==> src/rtl/wb_sched_if.sv <==
// Bundles the write-source, issue, busy-check and register-file write
// signals around the writeback scheduler.
interface wb_sched_if;
  logic        pipe_we;
  logic [4:0]  pipe_w;
  logic [31:0] pipe_din;
  logic        mdu_valid;
  logic [4:0]  mdu_w;
  logic [31:0] mdu_din;
  logic        mdu_ready;
  logic        iss_valid;
  logic [4:0]  iss_w;
  logic [4:0]  A;
  logic [4:0]  B;
  logic        busyA;
  logic        busyB;
  logic        hold;
  logic        RFWr;
  logic [4:0]  W;
  logic [31:0] din;

  modport master (
    output pipe_we, pipe_w, pipe_din, mdu_valid, mdu_w, mdu_din,
           iss_valid, iss_w, A, B,
    input  mdu_ready, busyA, busyB, hold, RFWr, W, din
  );

  modport slave (
    input  pipe_we, pipe_w, pipe_din, mdu_valid, mdu_w, mdu_din,
           iss_valid, iss_w, A, B,
    output mdu_ready, busyA, busyB, hold, RFWr, W, din
  );
endinterface

==> src/rtl/wb_sched.sv <==
// Writeback scheduler: merges the pipeline WB stage and buffered MDU results
// onto the single register-file write port and tracks pending MDU writes.
module wb_sched #(
  parameter int DEPTH      = 4,
  parameter int AW         = 2,
  parameter int STARVE_MAX = 8
) (
  input logic        clk,
  input logic        rst,
  wb_sched_if.slave  bus
);
  localparam int SW = $clog2(STARVE_MAX + 1);

  logic [4:0]    fifo_w [DEPTH];
  logic [31:0]   fifo_d [DEPTH];
  logic [AW-1:0] rd_ptr;
  logic [AW-1:0] wr_ptr;
  logic [AW:0]   count;
  logic [31:0]   pending;
  logic [31:0]   pending_nxt;
  logic [SW-1:0] starve;

  logic       empty;
  logic       full;
  logic       pslot;
  logic       pop;
  logic       push;
  logic [4:0] head_w;

  assign empty  = (count == '0);
  assign full   = (count == (AW+1)'(DEPTH));
  assign head_w = fifo_w[rd_ptr];
  assign pslot  = !rst && bus.pipe_we && (bus.pipe_w != 5'd0);
  assign pop    = !rst && !pslot && !empty;
  assign push   = bus.mdu_valid && bus.mdu_ready && (bus.mdu_w != 5'd0);

  assign bus.mdu_ready = !rst && !full;
  assign bus.busyA = pending[bus.A] && !(pop && head_w == bus.A);
  assign bus.busyB = pending[bus.B] && !(pop && head_w == bus.B);
  assign bus.hold  = pslot && !empty && (starve >= SW'(STARVE_MAX - 1));

  always_comb begin
    bus.RFWr = 1'b0;
    bus.W    = 5'd0;
    bus.din  = 32'd0;
    if (pslot) begin
      bus.RFWr = 1'b1;
      bus.W    = bus.pipe_w;
      bus.din  = bus.pipe_din;
    end else if (pop) begin
      bus.RFWr = 1'b1;
      bus.W    = head_w;
      bus.din  = fifo_d[rd_ptr];
    end
  end

  // An issue and a head write to the same register in one cycle leave it pending.
  always_comb begin
    pending_nxt = pending;
    if (pop)
      pending_nxt[head_w] = 1'b0;
    if (bus.iss_valid && bus.iss_w != 5'd0)
      pending_nxt[bus.iss_w] = 1'b1;
    pending_nxt[0] = 1'b0;
  end

  always_ff @(posedge clk) begin
    if (push) begin
      fifo_w[wr_ptr] <= bus.mdu_w;
      fifo_d[wr_ptr] <= bus.mdu_din;
    end
  end

  always_ff @(posedge clk or posedge rst) begin
    if (rst) begin
      rd_ptr  <= '0;
      wr_ptr  <= '0;
      count   <= '0;
      pending <= '0;
      starve  <= '0;
    end else begin
      if (push)
        wr_ptr <= wr_ptr + 1'b1;
      if (pop)
        rd_ptr <= rd_ptr + 1'b1;
      if (push && !pop)
        count <= count + 1'b1;
      else if (pop && !push)
        count <= count - 1'b1;
      pending <= pending_nxt;
      if (pop || empty)
        starve <= '0;
      else if (pslot && starve != SW'(STARVE_MAX))
        starve <= starve + 1'b1;
    end
  end
endmodule

==> src/flat_wrapper.sv <==
// flat-port wrapper written by rule: the top's interface ports become plain ports
module wb_sched_flat 
#(
  parameter int DEPTH      = 4,
  parameter int AW         = 2,
  parameter int STARVE_MAX = 8
)
  (clk, rst, bus_pipe_we, bus_pipe_w, bus_pipe_din, bus_mdu_valid, bus_mdu_w, bus_mdu_din, bus_iss_valid, bus_iss_w, bus_A, bus_B, bus_mdu_ready, bus_busyA, bus_busyB, bus_hold, bus_RFWr, bus_W, bus_din);
  wb_sched_if bus_i ();
  input logic clk;
  input logic rst;
  input wire logic [$bits(bus_i.pipe_we)-1:0] bus_pipe_we;
  input wire logic [$bits(bus_i.pipe_w)-1:0] bus_pipe_w;
  input wire logic [$bits(bus_i.pipe_din)-1:0] bus_pipe_din;
  input wire logic [$bits(bus_i.mdu_valid)-1:0] bus_mdu_valid;
  input wire logic [$bits(bus_i.mdu_w)-1:0] bus_mdu_w;
  input wire logic [$bits(bus_i.mdu_din)-1:0] bus_mdu_din;
  input wire logic [$bits(bus_i.iss_valid)-1:0] bus_iss_valid;
  input wire logic [$bits(bus_i.iss_w)-1:0] bus_iss_w;
  input wire logic [$bits(bus_i.A)-1:0] bus_A;
  input wire logic [$bits(bus_i.B)-1:0] bus_B;
  output wire logic [$bits(bus_i.mdu_ready)-1:0] bus_mdu_ready;
  output wire logic [$bits(bus_i.busyA)-1:0] bus_busyA;
  output wire logic [$bits(bus_i.busyB)-1:0] bus_busyB;
  output wire logic [$bits(bus_i.hold)-1:0] bus_hold;
  output wire logic [$bits(bus_i.RFWr)-1:0] bus_RFWr;
  output wire logic [$bits(bus_i.W)-1:0] bus_W;
  output wire logic [$bits(bus_i.din)-1:0] bus_din;
  assign bus_i.pipe_we = bus_pipe_we;
  assign bus_i.pipe_w = bus_pipe_w;
  assign bus_i.pipe_din = bus_pipe_din;
  assign bus_i.mdu_valid = bus_mdu_valid;
  assign bus_i.mdu_w = bus_mdu_w;
  assign bus_i.mdu_din = bus_mdu_din;
  assign bus_i.iss_valid = bus_iss_valid;
  assign bus_i.iss_w = bus_iss_w;
  assign bus_i.A = bus_A;
  assign bus_i.B = bus_B;
  assign bus_mdu_ready = bus_i.mdu_ready;
  assign bus_busyA = bus_i.busyA;
  assign bus_busyB = bus_i.busyB;
  assign bus_hold = bus_i.hold;
  assign bus_RFWr = bus_i.RFWr;
  assign bus_W = bus_i.W;
  assign bus_din = bus_i.din;
  wb_sched #(.DEPTH(DEPTH), .AW(AW), .STARVE_MAX(STARVE_MAX)) u_core (.clk(clk), .rst(rst), .bus(bus_i));
endmodule
==> config.mk <==
export PLATFORM = ihp-sg13g2
export DESIGN_NAME = wb_sched_flat
export DESIGN_NICKNAME = d
export VERILOG_FILES = /design/src/rtl/wb_sched_if.sv /design/src/rtl/wb_sched.sv /design/src/flat_wrapper.sv
export SDC_FILE = /design/constraint.sdc
export NUM_CORES = 1
export LEC_CHECK = 0
export BUFFER_PORTS_ARGS = -buffer_cell sg13g2_buf_4
export CAP_MARGIN = 25
export CORE_MARGIN = 20
export CORE_UTILIZATION = 55
export DETAILED_ROUTE_END_ITERATION = 16
export PLACE_DENSITY_LB_ADDON = 0.05
export SLEW_MARGIN = 20
export SYNTH_ARGS = -nofsm -noshare
export SYNTH_HDL_FRONTEND = slang
export SYNTH_SLANG_ARGS = --single-unit
export TNS_END_PERCENT = 5
==> constraint.sdc <==
create_clock -name clk -period 3.7 [get_ports clk]
set_input_delay 0.185 -clock clk [delete_from_list [all_inputs] [get_ports clk]]
set_output_delay 0.185 -clock clk [all_outputs]
set_load 0.005 [all_outputs]
==> impl_metrics.prom, run 1 <==
# TYPE chip_impl_metric gauge
chip_impl_metric{name="synth_seq_cells",unit=""} 190
chip_impl_metric{name="metal4_wirelength",unit="microns"} 269
chip_impl_info{name="ctsRootBufferMaster",value="buf_8"} 1
chip_impl_metric{name="areaGrowthSynthToFinish",unit="%"} 24.9
chip_impl_info{name="layout.cells.most_common",value="dfrbpq_1"} 1
chip_impl_metric{name="power.clock.fraction",unit="%"} 21.7
chip_impl_metric{name="finalClockSkew",unit="ns"} 0.00714
chip_impl_metric{name="floorplan.io_pins",unit=""} 136
chip_impl_metric{name="finalSetupTns",unit="ns"} 0
chip_impl_metric{name="cellLeakagePower",unit="nW"} 758
chip_impl_metric{name="die_area",unit="sq mm"} 0.0479
chip_impl_info{name="crit_path_end_kind",value="output port"} 1
chip_impl_metric{name="setup_slack",unit="ns"} 1.39
chip_impl_metric{name="die_width",unit="microns"} 219
chip_impl_metric{name="maxClockFrequency",unit="MHz"} 432
chip_impl_metric{name="row_count",unit=""} 46
chip_impl_metric{name="clkSinkCount",unit=""} 190
chip_impl_metric{name="timing.final.crit_share",unit="%"} 62.5
chip_impl_metric{name="grt_overflow_total",unit=""} 0
chip_impl_metric{name="yosys.area_share.simple",unit="%"} 4.99
chip_impl_metric{name="ctsLongestPathBuffers",unit=""} 3
chip_impl_info{name="criticalPathCategory",value="flip-flop to output port"} 1
chip_impl_metric{name="routedLengthmetal2",unit="mm"} 17.7
chip_impl_metric{name="cts_inserted_buffers",unit=""} 49
chip_impl_metric{name="die_height",unit="microns"} 219
chip_impl_info{name="dominantRegCellSynth",value="dfrbpq_1"} 1
chip_impl_metric{name="first_pass_iters",unit=""} 4
chip_impl_info{name="rsz_0062_raised_after_global_routing",value="false"} 1
chip_impl_metric{name="synth.yosys.warnings",unit=""} 1
chip_impl_info{name="synth_comb_area_leader",value="multiplexers"} 1
chip_impl_metric{name="mappedNetlistArea",unit="sq mm"} 0.0176
chip_impl_metric{name="vdd_ir_drop_max",unit="mV"} 4.81
chip_impl_metric{name="route.vias.total",unit=""} 6527
chip_impl_metric{name="grt_start_max_net_pins",unit=""} 17
chip_impl_metric{name="complex_gate_fraction_of_the_synthesized_area",unit="%"} 6.83
chip_impl_info{name="hold_path.class",value="input port to flip-flop"} 1
chip_impl_metric{name="initialDrtViolationCount",unit=""} 270
chip_impl_metric{name="hpwl",unit="mm"} 25.6
chip_impl_metric{name="power.net_switching",unit="W"} 0.00195
chip_impl_metric{name="grt_first_pass_wirelength",unit="mm"} 51.2
chip_impl_metric{name="postCtsResizedCells",unit=""} 0
chip_impl_metric{name="ys_seq_area_share",unit="%"} 52.9
chip_impl_metric{name="p_comb_share",unit="%"} 26.0
chip_impl_info{name="violations",value="fanout limit"} 1
chip_impl_metric{name="synth_mux_area_share",unit="%"} 26.6
chip_impl_metric{name="grtUsageTotal",unit="%"} 9.24
chip_impl_metric{name="post_route_cells_drive_above_1_share",unit="%"} 18.1
chip_impl_metric{name="remaining_drc_errors",unit=""} 0
chip_impl_metric{name="post_synth_num_cell_types",unit=""} 36
chip_impl_metric{name="route.detailed.vias_per_inst",unit=""} 6.01
chip_impl_metric{name="final-max-slew-violation-count",unit=""} 0
chip_impl_metric{name="power.share.switching",unit="%"} 22.2
chip_impl_metric{name="worstPathMaxFanout",unit=""} 7
chip_impl_metric{name="power",unit="W"} 0.00878
chip_impl_metric{name="synth_xor_area_share",unit="%"} 1.57
chip_impl_metric{name="ant_nets",unit=""} 0
chip_impl_metric{name="place_congestion",unit=""} 0.561
chip_impl_info{name="top_layer",value="Metal4"} 1
chip_impl_metric{name="powerDensity",unit="mW/mm^2"} 400
chip_impl_metric{name="first_global_vias",unit=""} 7217
chip_impl_metric{name="pre_cts_slack",unit="ns"} 1.72
chip_impl_metric{name="worst-endpoint-required",unit="ns"} 3.51
chip_impl_metric{name="power.share.sequential",unit="%"} 52.3
chip_impl_metric{name="final_net_count",unit=""} 1180
chip_impl_metric{name="power_report.internal_total",unit="W"} 0.00683
chip_impl_info{name="final_cell_mix",value="190 x dfrbpq_1, 155 x mux2_1, 148 x tiehi"} 1
chip_impl_metric{name="clkLatencyLatePin",unit="ns"} 0.38
chip_impl_metric{name="antenna_found_initial",unit=""} 0
chip_impl_metric{name="max_cap_viol_count",unit=""} 0
chip_impl_metric{name="port_buffers",unit=""} 135
chip_impl_metric{name="period_minus_slack",unit="ns"} 2.31
chip_impl_metric{name="setup_viol",unit=""} 0
chip_impl_metric{name="clkTransAtPathRegs",unit="ns"} 0.03
chip_impl_metric{name="fin_hold_ws",unit="ns"} 0.0197
chip_impl_metric{name="postSynthAreaPerCell",unit="sq um"} 24.2
chip_impl_metric{name="netlist_instances",unit=""} 728
chip_impl_info{name="crit_path_start_kind",value="flip-flop"} 1
chip_impl_metric{name="hold_viol",unit=""} 0
chip_impl_metric{name="max_slew_margin",unit="%"} 83.1
chip_impl_metric{name="fanout_violations",unit=""} 1
chip_impl_metric{name="antennaDiodeCount",unit=""} 0
chip_impl_metric{name="arrival",unit="ns"} 2.13
chip_impl_info{name="outcome",value="finished with violations"} 1
chip_impl_info{name="cts_tree",value="done"} 1
chip_impl_metric{name="ctsHtreeMaxLevel",unit=""} 5
chip_impl_metric{name="routed_wl",unit="mm"} 33.0
chip_impl_metric{name="tapCellCount",unit=""} 0
chip_impl_metric{name="core_area",unit="sq mm"} 0.0310
chip_impl_metric{name="wl_per_cell",unit="microns"} 30.4
chip_impl_metric{name="start_util",unit="%"} 56.7
chip_impl_metric{name="route.metal3.wl",unit="mm"} 15.0
chip_impl_metric{name="tightestPinTransition",unit="ns"} 0.423
[sequential cells by signal, indices dropped and copies added (netlist names)]
name	count
u_core.wr_ptr	2
u_core.pending	31
u_core.fifo_d	128
u_core.starve	4
u_core.fifo_w	20
u_core.count	3
u_core.rd_ptr	2
[kinds of logic after synthesis]
group | Yosys count
muxes | 204
DFF | 190
AOI/OAI and AO/OA | 121
buffers and inverters | 101
and+or+nand+nor | 92
xor gates and xnor gates | 19
other | 1
[stage by stage]
stage	instance area, sq um	utilization [%]	instances
after floorplan	18700	-	875
after global placement	20000	64.5	1009
after detailed placement	20000	64.5	1009
after CTS	21700	70.0	1072
after global routing	22000	70.7	1086
final	22000	70.7	1086
[power by group through the flow]
stage	registers, W	clock network, W	logic, W
after floorplan	0.00442	0	0.00186
after global placement	0.00458	0	0.00221
after detailed placement	0.00462	0	0.00224
after CTS	0.00460	0.00192	0.00228
after global routing	0.00468	0.00201	0.00246
final	0.00459	0.00191	0.00229
[layer usage]
metal   vias to the layer above  track usage, %
Metal1                     3429               -
Metal4                        0               0
Metal5                        -               0
Metal2                     3024            22.6
Metal3                       74            15.2
[area by class of cell]
class,count,area [sq um]
Clock inverter,2,10.9
Multi-Input combinational cell,436,7040
Clock buffer,49,1500
Sequential cell,190,9310
Inverter,43,234
Tie cell,148,1070
Fill cell,1318,9080
Timing Repair Buffer,218,2800
[final timing paths]
check | from | endpoint | slack [ns] | cells past startpoint
setup / recovery | u_core.rd_ptr[1]$_DFFE_PP0P_ | bus_din[24] | 1.39 | 7
hold / removal | bus_mdu_din[21] | u_core.fifo_d[2][21]$_DFFE_PP_ | 0.02 | 2
setup reg to reg | u_core.rd_ptr[0]$_DFFE_PP0P_ | u_core.pending[22]$_DFF_PP0_ | 1.82 | 5
hold reg to reg | u_core.pending[31]$_DFF_PP0_ | u_core.pending[31]$_DFF_PP0_ | 0.31 | 2
max in group asynchronous | rst | u_core.pending[28]$_DFF_PP0_ | 2.82 | 5
min in group asynchronous | rst | u_core.starve[1]$_DFFE_PP0P_ | 0.15 | 2
[synthesized netlist by cell type (4+ instances only)]
| cell type | number | area [sq um] |
|---|---|---|
| mux4_1 | 49 | 1870 |
| inv_1 | 43 | 234 |
| nand2b_1 | 10 | 90.7 |
| buf_8 | 9 | 212 |
| mux2_1 | 155 | 2810 |
| nand3_1 | 9 | 81.6 |
| o21ai_1 | 69 | 626 |
| nand3b_1 | 6 | 76.2 |
| xor2_1 | 8 | 116 |
| buf_4 | 4 | 58.1 |
| dfrbpq_1 | 190 | 9310 |
| buf_2 | 16 | 145 |
| buf_16 | 10 | 454 |
| buf_1 | 19 | 138 |
| xnor2_1 | 11 | 160 |
| nor2_1 | 9 | 65.3 |
| nand2_1 | 13 | 94.3 |
| a22oi_1 | 44 | 477 |
| nor2b_1 | 11 | 99.8 |
| or2_1 | 4 | 36.3 |
| nor3_1 | 9 | 81.6 |
| nor4_1 | 4 | 43.5 |
[critical path, stage by stage (launching register included)]
cell      delay (ns)
dfrbpq_1        0.28
buf_1           0.28
buf_1           0.28
buf_1           0.36
mux4_1          0.31
a22oi_1         0.10
inv_1           0.06
buf_4           0.08
[what timing repair did]
item | 4_1_cts | 5_1_grt
setup buffers | 0 | 0
hold buffers | 12 | 14
endpoints found under the setup margin | 0 | 0
hold endpoints to repair | 24 | 28
(Power assumes the default switching activity.)
==> run 2: changes to the inputs <==
CORE_UTILIZATION = 52   (was 55)
clock period = 2 ns   (was 3.7 ns; I/O delays follow)
==> run 2 against run 1 <==
Against the previous run:
- the run still ends with fanout limit unresolved
- die area grew 4.7%
- sequential share of layout area shrank 0.80 points
- critical path depth unchanged
- clock skew fell by 0.0019 ns
- sequential power is 85% higher
- cell count is 2.5% higher
- sequential cell count unchanged
- via count grew 3.9%
- core utilization decreased by 2.0 points
- global-route usage down 0.096 points
- register-to-register slack worse by 1.4 ns
- critical path type unchanged
==> impl_metrics.prom, run 2 (synthesis results as in run 1) <==
# TYPE chip_impl_metric gauge
chip_impl_metric{name="die_area",unit="sq mm"} 0.0501
chip_impl_metric{name="die_height",unit="microns"} 224
chip_impl_metric{name="largest_reg_flops",unit=""} 128
chip_impl_metric{name="first_pass_iters",unit=""} 4
chip_impl_metric{name="clkTransAtPathRegs",unit="ns"} 0.03
chip_impl_info{name="largest-register",value="u_core.fifo_d"} 1
chip_impl_metric{name="ff2ff_setup_slack",unit="ns"} 0.38
chip_impl_metric{name="place_congestion",unit=""} 0.565
chip_impl_metric{name="row_count",unit=""} 47
chip_impl_metric{name="floorplan.io_pins",unit=""} 136
chip_impl_metric{name="grtUsageTotal",unit="%"} 9.14
chip_impl_metric{name="setup_slack",unit="ns"} 0.157
chip_impl_info{name="criticalPathCategory",value="flip-flop to output port"} 1
chip_impl_metric{name="metal4_wirelength",unit="microns"} 943
chip_impl_metric{name="antenna_found_initial",unit=""} 0
chip_impl_metric{name="initialDrtViolationCount",unit=""} 290
chip_impl_metric{name="flip_flop_and_latch_area",unit="sq mm"} 0.00931
chip_impl_metric{name="period_minus_slack",unit="ns"} 1.84
chip_impl_metric{name="finalSetupTns",unit="ns"} 0
chip_impl_metric{name="ant_nets",unit=""} 0
chip_impl_metric{name="start_util",unit="%"} 54.0
chip_impl_metric{name="ctsLongestPathBuffers",unit=""} 3
chip_impl_metric{name="remaining_drc_errors",unit=""} 0
chip_impl_metric{name="max_slew_margin",unit="%"} 80.5
chip_impl_metric{name="vdd_ir_drop_max",unit="mV"} 20.7
chip_impl_metric{name="ctsHtreeMaxLevel",unit=""} 5
chip_impl_metric{name="pre_cts_slack",unit="ns"} 0.356
chip_impl_info{name="crit_path_end_kind",value="output port"} 1
chip_impl_metric{name="fanout_violations",unit=""} 1
chip_impl_metric{name="port_buffers",unit=""} 135
chip_impl_metric{name="finalClockSkew",unit="ns"} 0.00525
chip_impl_metric{name="grt_overflow_total",unit=""} 0
chip_impl_metric{name="wl_per_cell",unit="microns"} 31.0
chip_impl_metric{name="final-max-slew-violation-count",unit=""} 0
chip_impl_metric{name="fill_cell_total_of_the_finished_layout",unit=""} 1403
chip_impl_metric{name="final_net_count",unit=""} 1207
chip_impl_metric{name="worstPathMaxFanout",unit=""} 7
chip_impl_info{name="ctsRootBufferMaster",value="buf_8"} 1
chip_impl_info{name="crit_path_start_kind",value="flip-flop"} 1
chip_impl_metric{name="antennaDiodeCount",unit=""} 0
chip_impl_metric{name="maxClockFrequency",unit="MHz"} 543
chip_impl_metric{name="core_area",unit="sq mm"} 0.0326
chip_impl_metric{name="max_cap_viol_count",unit=""} 0
chip_impl_metric{name="grt_start_max_net_pins",unit=""} 17
chip_impl_metric{name="arrival",unit="ns"} 1.74
chip_impl_info{name="rsz_0062_raised_after_global_routing",value="false"} 1
chip_impl_metric{name="route.vias.total",unit=""} 6784
chip_impl_metric{name="clkSinkCount",unit=""} 190
chip_impl_metric{name="route.detailed.vias_per_inst",unit=""} 6.10
chip_impl_info{name="layout.cells.most_common",value="dfrbpq_1"} 1
chip_impl_info{name="violations",value="fanout limit"} 1
chip_impl_info{name="hold_path.class",value="input port to flip-flop"} 1
chip_impl_metric{name="routedLengthmetal2",unit="mm"} 18.8
chip_impl_metric{name="cellLeakagePower",unit="nW"} 834
chip_impl_metric{name="worst-endpoint-required",unit="ns"} 1.90
chip_impl_info{name="outcome",value="finished with violations"} 1
chip_impl_metric{name="clkLatencyLatePin",unit="ns"} 0.37
chip_impl_metric{name="design_area",unit="sq mm"} 0.0224
chip_impl_metric{name="first_global_vias",unit=""} 7330
chip_impl_metric{name="timing.final.crit_share",unit="%"} 92.1
chip_impl_metric{name="tapCellCount",unit=""} 0
chip_impl_info{name="reg.largest.list",value="u_core.fifo_d (128), u_core.pending (31), u_core.fifo_w (20)"} 1
chip_impl_metric{name="multiInputGateArea",unit="sq mm"} 0.00704
chip_impl_metric{name="die_width",unit="microns"} 224
chip_impl_metric{name="route.metal3.wl",unit="mm"} 14.8
chip_impl_info{name="final_cell_mix",value="190 x dfrbpq_1, 155 x mux2_1, 148 x tiehi"} 1
chip_impl_metric{name="hold_viol",unit=""} 0
chip_impl_metric{name="tightestPinTransition",unit="ns"} 0.488
chip_impl_metric{name="routed_wl",unit="mm"} 34.5
chip_impl_metric{name="fin_cells",unit=""} 1113
chip_impl_metric{name="grt_first_pass_wirelength",unit="mm"} 53.6
chip_impl_info{name="cts_tree",value="done"} 1
chip_impl_metric{name="setup_viol",unit=""} 0
chip_impl_metric{name="final_core_utilization",unit="%"} 68.7
chip_impl_metric{name="areaGrowthSynthToFinish",unit="%"} 27.2
chip_impl_metric{name="cts_inserted_buffers",unit=""} 49
chip_impl_metric{name="powerDensity",unit="mW/mm^2"} 728
chip_impl_metric{name="place.detailed.instances",unit=""} 1019
chip_impl_metric{name="postPlaceCellArea",unit="sq mm"} 0.0201
chip_impl_metric{name="post_route_cells_drive_above_1_share",unit="%"} 19.7
chip_impl_metric{name="hpwl",unit="mm"} 26.4
==> run 2: stage by stage <==
| stage | hold WS, ns | power (W) |
|---|---|---|
| CTS | 0.00489 | 0.0164 |
| detailed placement | 0.300 | 0.0127 |
| floorplan | 0.231 | 0.0116 |
| global route | -0.000471 | 0.0170 |
| finish | 0.0259 | 0.0163 |
| global placement | 0.293 | 0.0126 |
==> run 2: worst max-delay path, cell delays in order, from the launching register on <==
cell and delay [ns]:
dfrbpq_1 0.33, buf_2 0.21, buf_1 0.17, buf_1 0.23
mux4_1 0.21, a22oi_1 0.10, inv_1 0.05, buf_4 0.08
==> run 2: repair_timing <==
item,CTS,global route
endpoints found under the hold margin,165,0
resized for setup,1,9
hold buffers,43,0
setup endpoints to repair,8,27
setup buffers,0,0
==> run 2: where the power goes <==
part	internal [W]	switching [W]
logic	0.00262	0.00168
registers	0.00770	0.000784
clock network	0.00238	0.00115
total	0.0127	0.00362
==> run 2: path summary, 6_finish.rpt <==
path                                         startpoint                            to  depth (start not counted)
max                        u_core.rd_ptr[0]$_DFFE_PP0P_                   bus_din[18]                          7
min                                       bus_mdu_valid  u_core.wr_ptr[1]$_DFFE_PP0P_                          4
max reg2reg                u_core.rd_ptr[0]$_DFFE_PP0P_  u_core.pending[10]$_DFF_PP0_                          4
min reg2reg                 u_core.count[2]$_DFFE_PP0P_   u_core.count[2]$_DFFE_PP0P_                          1
max in group asynchronous                           rst  u_core.pending[11]$_DFF_PP0_                          5
min in group asynchronous                           rst  u_core.starve[3]$_DFFE_PP0P_                          3
==> run 2: final cells by class <==
type	count	share of cell area [%]
Clock inverter	2	0.0486
Clock buffer	49	6.72
Sequential cell	190	41.6
Multi-Input combinational cell	436	31.4
Tie cell	148	4.80
Timing Repair Buffer	245	14.4
Inverter	43	1.05
==> run 2: metal layers <==
layer   share of wire [%]  GRT usage [%]  up-vias
Metal2                 54           23.3     3162
Metal4                2.7          0.148        0
Metal3                 43           14.1      136
Metal1                  -              -     3486
Metal5                  0              0        -
==> run 3: changes to the inputs <==
CELL_PAD_IN_SITES_DETAIL_PLACEMENT = 1   (was unset)
CELL_PAD_IN_SITES_GLOBAL_PLACEMENT = 1   (was unset)
CORE_UTILIZATION = 44   (was 52)
CTS_BUF_LIST = sg13g2_buf_16   (was unset)
==> run 3 against run 2 <==
Against the previous run:
- the flow still finishes with violations (fanout limit)
- fmax shrank 0.46%
- register-to-register slack hardly changed
- routed wire length grew 7.4%
- power grew 8.8%
- clock power up 40%
- global-route usage down 0.53 points
- largest cell class unchanged
- critical endpoint is now bus_din[13]
- worst setup slack lost 0.0084 ns
- cell count fell by 1.1%
- first-iteration DRC count increased by 4.1%
- design area up 2.2%
==> impl_metrics.prom, run 3 (synthesis results as in run 1) <==
# TYPE chip_impl_metric gauge
chip_impl_metric{name="powerDensity",unit="mW/mm^2"} 775
chip_impl_metric{name="tightestPinTransition",unit="ns"} 0.502
chip_impl_metric{name="largest_reg_flops",unit=""} 128
chip_impl_metric{name="die_area",unit="sq mm"} 0.0576
chip_impl_metric{name="gr-usage-metal4",unit="%"} 0.0301
chip_impl_metric{name="routed_wl",unit="mm"} 37.1
chip_impl_metric{name="cts_inserted_buffers",unit=""} 49
chip_impl_metric{name="worstPathMaxFanout",unit=""} 8
chip_impl_metric{name="remaining_drc_errors",unit=""} 0
chip_impl_metric{name="ff2ff_setup_slack",unit="ns"} 0.39
chip_impl_metric{name="route.detailed.vias_per_inst",unit=""} 6.00
chip_impl_metric{name="final_net_count",unit=""} 1195
chip_impl_info{name="outcome",value="finished with violations"} 1
chip_impl_metric{name="place_congestion",unit=""} 0.540
chip_impl_metric{name="areaGrowthSynthToFinish",unit="%"} 30.1
chip_impl_metric{name="port_buffers",unit=""} 135
chip_impl_metric{name="max_slew_margin",unit="%"} 80.0
chip_impl_info{name="hold_path.class",value="input port to flip-flop"} 1
chip_impl_metric{name="ctsLongestPathBuffers",unit=""} 3
chip_impl_info{name="reg.largest.list",value="u_core.fifo_d (128), u_core.pending (31), u_core.fifo_w (20)"} 1
chip_impl_info{name="rsz_0062_raised_after_global_routing",value="false"} 1
chip_impl_info{name="worstReg2RegStart",value="u_core.rd_ptr[0]$_DFFE_PP0P_"} 1
chip_impl_metric{name="route.metal3.wl",unit="mm"} 17.3
chip_impl_metric{name="setup_viol",unit=""} 0
chip_impl_info{name="largest-register",value="u_core.fifo_d"} 1
chip_impl_metric{name="number_of_cells_traversed_by_the_worst_hold_path",unit=""} 2
chip_impl_metric{name="route.vias.total",unit=""} 6603
chip_impl_info{name="critPathLaunch",value="u_core.rd_ptr[1]$_DFFE_PP0P_"} 1
chip_impl_metric{name="worst-endpoint-required",unit="ns"} 1.90
chip_impl_metric{name="metal4_wirelength",unit="microns"} 230
chip_impl_metric{name="row_count",unit=""} 52
chip_impl_metric{name="final-max-slew-violation-count",unit=""} 0
chip_impl_metric{name="arrival",unit="ns"} 1.75
chip_impl_metric{name="ctsHtreeMaxLevel",unit=""} 5
chip_impl_metric{name="grtUsageTotal",unit="%"} 8.61
chip_impl_info{name="criticalPathCategory",value="flip-flop to output port"} 1
chip_impl_metric{name="timing.final.crit_share",unit="%"} 92.6
chip_impl_info{name="layout.cells.most_common",value="dfrbpq_1"} 1
chip_impl_metric{name="tapCellCount",unit=""} 0
chip_impl_metric{name="antenna_found_initial",unit=""} 0
chip_impl_metric{name="vdd_ir_drop_max",unit="mV"} 8.62
chip_impl_metric{name="finalSetupTns",unit="ns"} 0
chip_impl_metric{name="finalClockSkew",unit="ns"} 0.00490
chip_impl_metric{name="grtUsagemetal3",unit="%"} 14.4
chip_impl_info{name="hold_start",value="bus_mdu_din[1]"} 1
chip_impl_metric{name="wl_per_cell",unit="microns"} 33.7
chip_impl_metric{name="hpwl",unit="mm"} 28.1
chip_impl_info{name="crit_path_end_kind",value="output port"} 1
chip_impl_metric{name="grt_overflow_total",unit=""} 0
chip_impl_metric{name="initialDrtViolationCount",unit=""} 302
chip_impl_metric{name="die_width",unit="microns"} 240
chip_impl_metric{name="r2r_cells",unit=""} 6
chip_impl_info{name="timing.hold.worst_endpoint",value="u_core.fifo_d[0][1]$_DFFE_PP_"} 1
chip_impl_metric{name="hold_viol",unit=""} 0
chip_impl_metric{name="clkSinkCount",unit=""} 190
chip_impl_info{name="ctsRootBufferMaster",value="buf_16"} 1
chip_impl_metric{name="fin_hold_ws",unit="ns"} 0.0248
chip_impl_metric{name="metal2_track_demand_over_resource_in_global_routing",unit="%"} 20.7
chip_impl_info{name="crit-reg2reg-capture",value="u_core.pending[20]$_DFF_PP0_"} 1
chip_impl_metric{name="grt_first_pass_wirelength",unit="mm"} 56.8
chip_impl_metric{name="post_route_cells_drive_above_1_share",unit="%"} 18.6
chip_impl_metric{name="antennaDiodeCount",unit=""} 0
chip_impl_metric{name="first_pass_iters",unit=""} 4
chip_impl_info{name="final_cell_mix",value="190 x dfrbpq_1, 155 x mux2_1, 148 x tiehi"} 1
chip_impl_metric{name="core_area",unit="sq mm"} 0.0392
chip_impl_metric{name="maxClockFrequency",unit="MHz"} 540
chip_impl_info{name="violations",value="fanout limit"} 1
chip_impl_metric{name="routedLengthmetal2",unit="mm"} 19.6
chip_impl_metric{name="ant_nets",unit=""} 0
chip_impl_metric{name="period_minus_slack",unit="ns"} 1.85
chip_impl_info{name="cts_tree",value="done"} 1
chip_impl_metric{name="cellLeakagePower",unit="nW"} 1140
chip_impl_metric{name="clkLatencyLatePin",unit="ns"} 0.29
chip_impl_metric{name="fanout_violations",unit=""} 1
chip_impl_metric{name="start_util",unit="%"} 44.8
chip_impl_metric{name="max_cap_viol_count",unit=""} 0
chip_impl_metric{name="clkTransAtPathRegs",unit="ns"} 0.02
chip_impl_metric{name="first_global_vias",unit=""} 7575
chip_impl_info{name="crit_path_start_kind",value="flip-flop"} 1
chip_impl_metric{name="grt_start_max_net_pins",unit=""} 17
chip_impl_metric{name="floorplan.io_pins",unit=""} 136
chip_impl_info{name="global_route.peak_usage_layer",value="Metal2"} 1
chip_impl_metric{name="die_height",unit="microns"} 240
-- run 3: changes by cell type in the layout (fill, tap and decap cells not counted), sizes merged --
cell         previous run  this run
buf                   251       252
dlygate4sd3            43        30
-- run 3: layout make-up --
cell class	count	area (sq um)
clock inverters	2	10.9
multi-input cells	436	7040
repair buffers	233	3000
clock buffers	49	2220
fillers	2242	16400
tie cells	148	1070
flip-flops and latches	190	9310
inverters	43	234
-- run 3: worst max path at each step --
| stage | to | depth (start not counted) |
|---|---|---|
| after detailed placement | u_core.fifo_d[3][12]$_DFFE_PP_ | 6 |
| after CTS | bus_din[7] | 6 |
| after global routing | bus_din[15] | 6 |
| final | bus_din[13] | 6 |
| after floorplan | u_core.fifo_d[2][10]$_DFFE_PP_ | 10 |
| after global placement | bus_din[2] | 6 |
-- run 3: worst max-delay path: stages, from the launching register on --
cell and delay (ns):
dfrbpq_1 0.27, buf_2 0.23, buf_1 0.40, mux4_1 0.34
a22oi_1 0.10, inv_1 0.05, buf_4 0.07
-- run 3: where the power goes --
part           switching [W]  total, W  internal, W
Sequential          0.000795   0.00850      0.00770
Clock                0.00138   0.00493      0.00355
Combinational        0.00171   0.00432      0.00260
-- run 3: what timing repair did --
action,CTS,global route
hold buffers,29,1
setup buffers,0,0
setup endpoints to repair,0,3
resized for setup,0,1
endpoints found under the hold margin,75,3
-- run 3: metrics by stage --
stage               util, %  instance area, sq um  cells  worst slack (ns)  total power (W)
detailed placement     51.4                 20200   1020             0.365           0.0128
CTS                    58.3                 22900   1100            0.0821           0.0179
global placement       51.4                 20200   1020             0.422           0.0127
finish                 58.3                 22900   1101             0.149           0.0177
floorplan                 -                 18700    875             0.751           0.0116
global route           58.3                 22900   1101            0.0247           0.0185
-- run 3: metal layers --
metal | vias up | part of all wire [%]
Metal5 | - | 0
Metal4 | 0 | 0.62
Metal3 | 57 | 47
Metal2 | 3087 | 53
Metal1 | 3459 | -
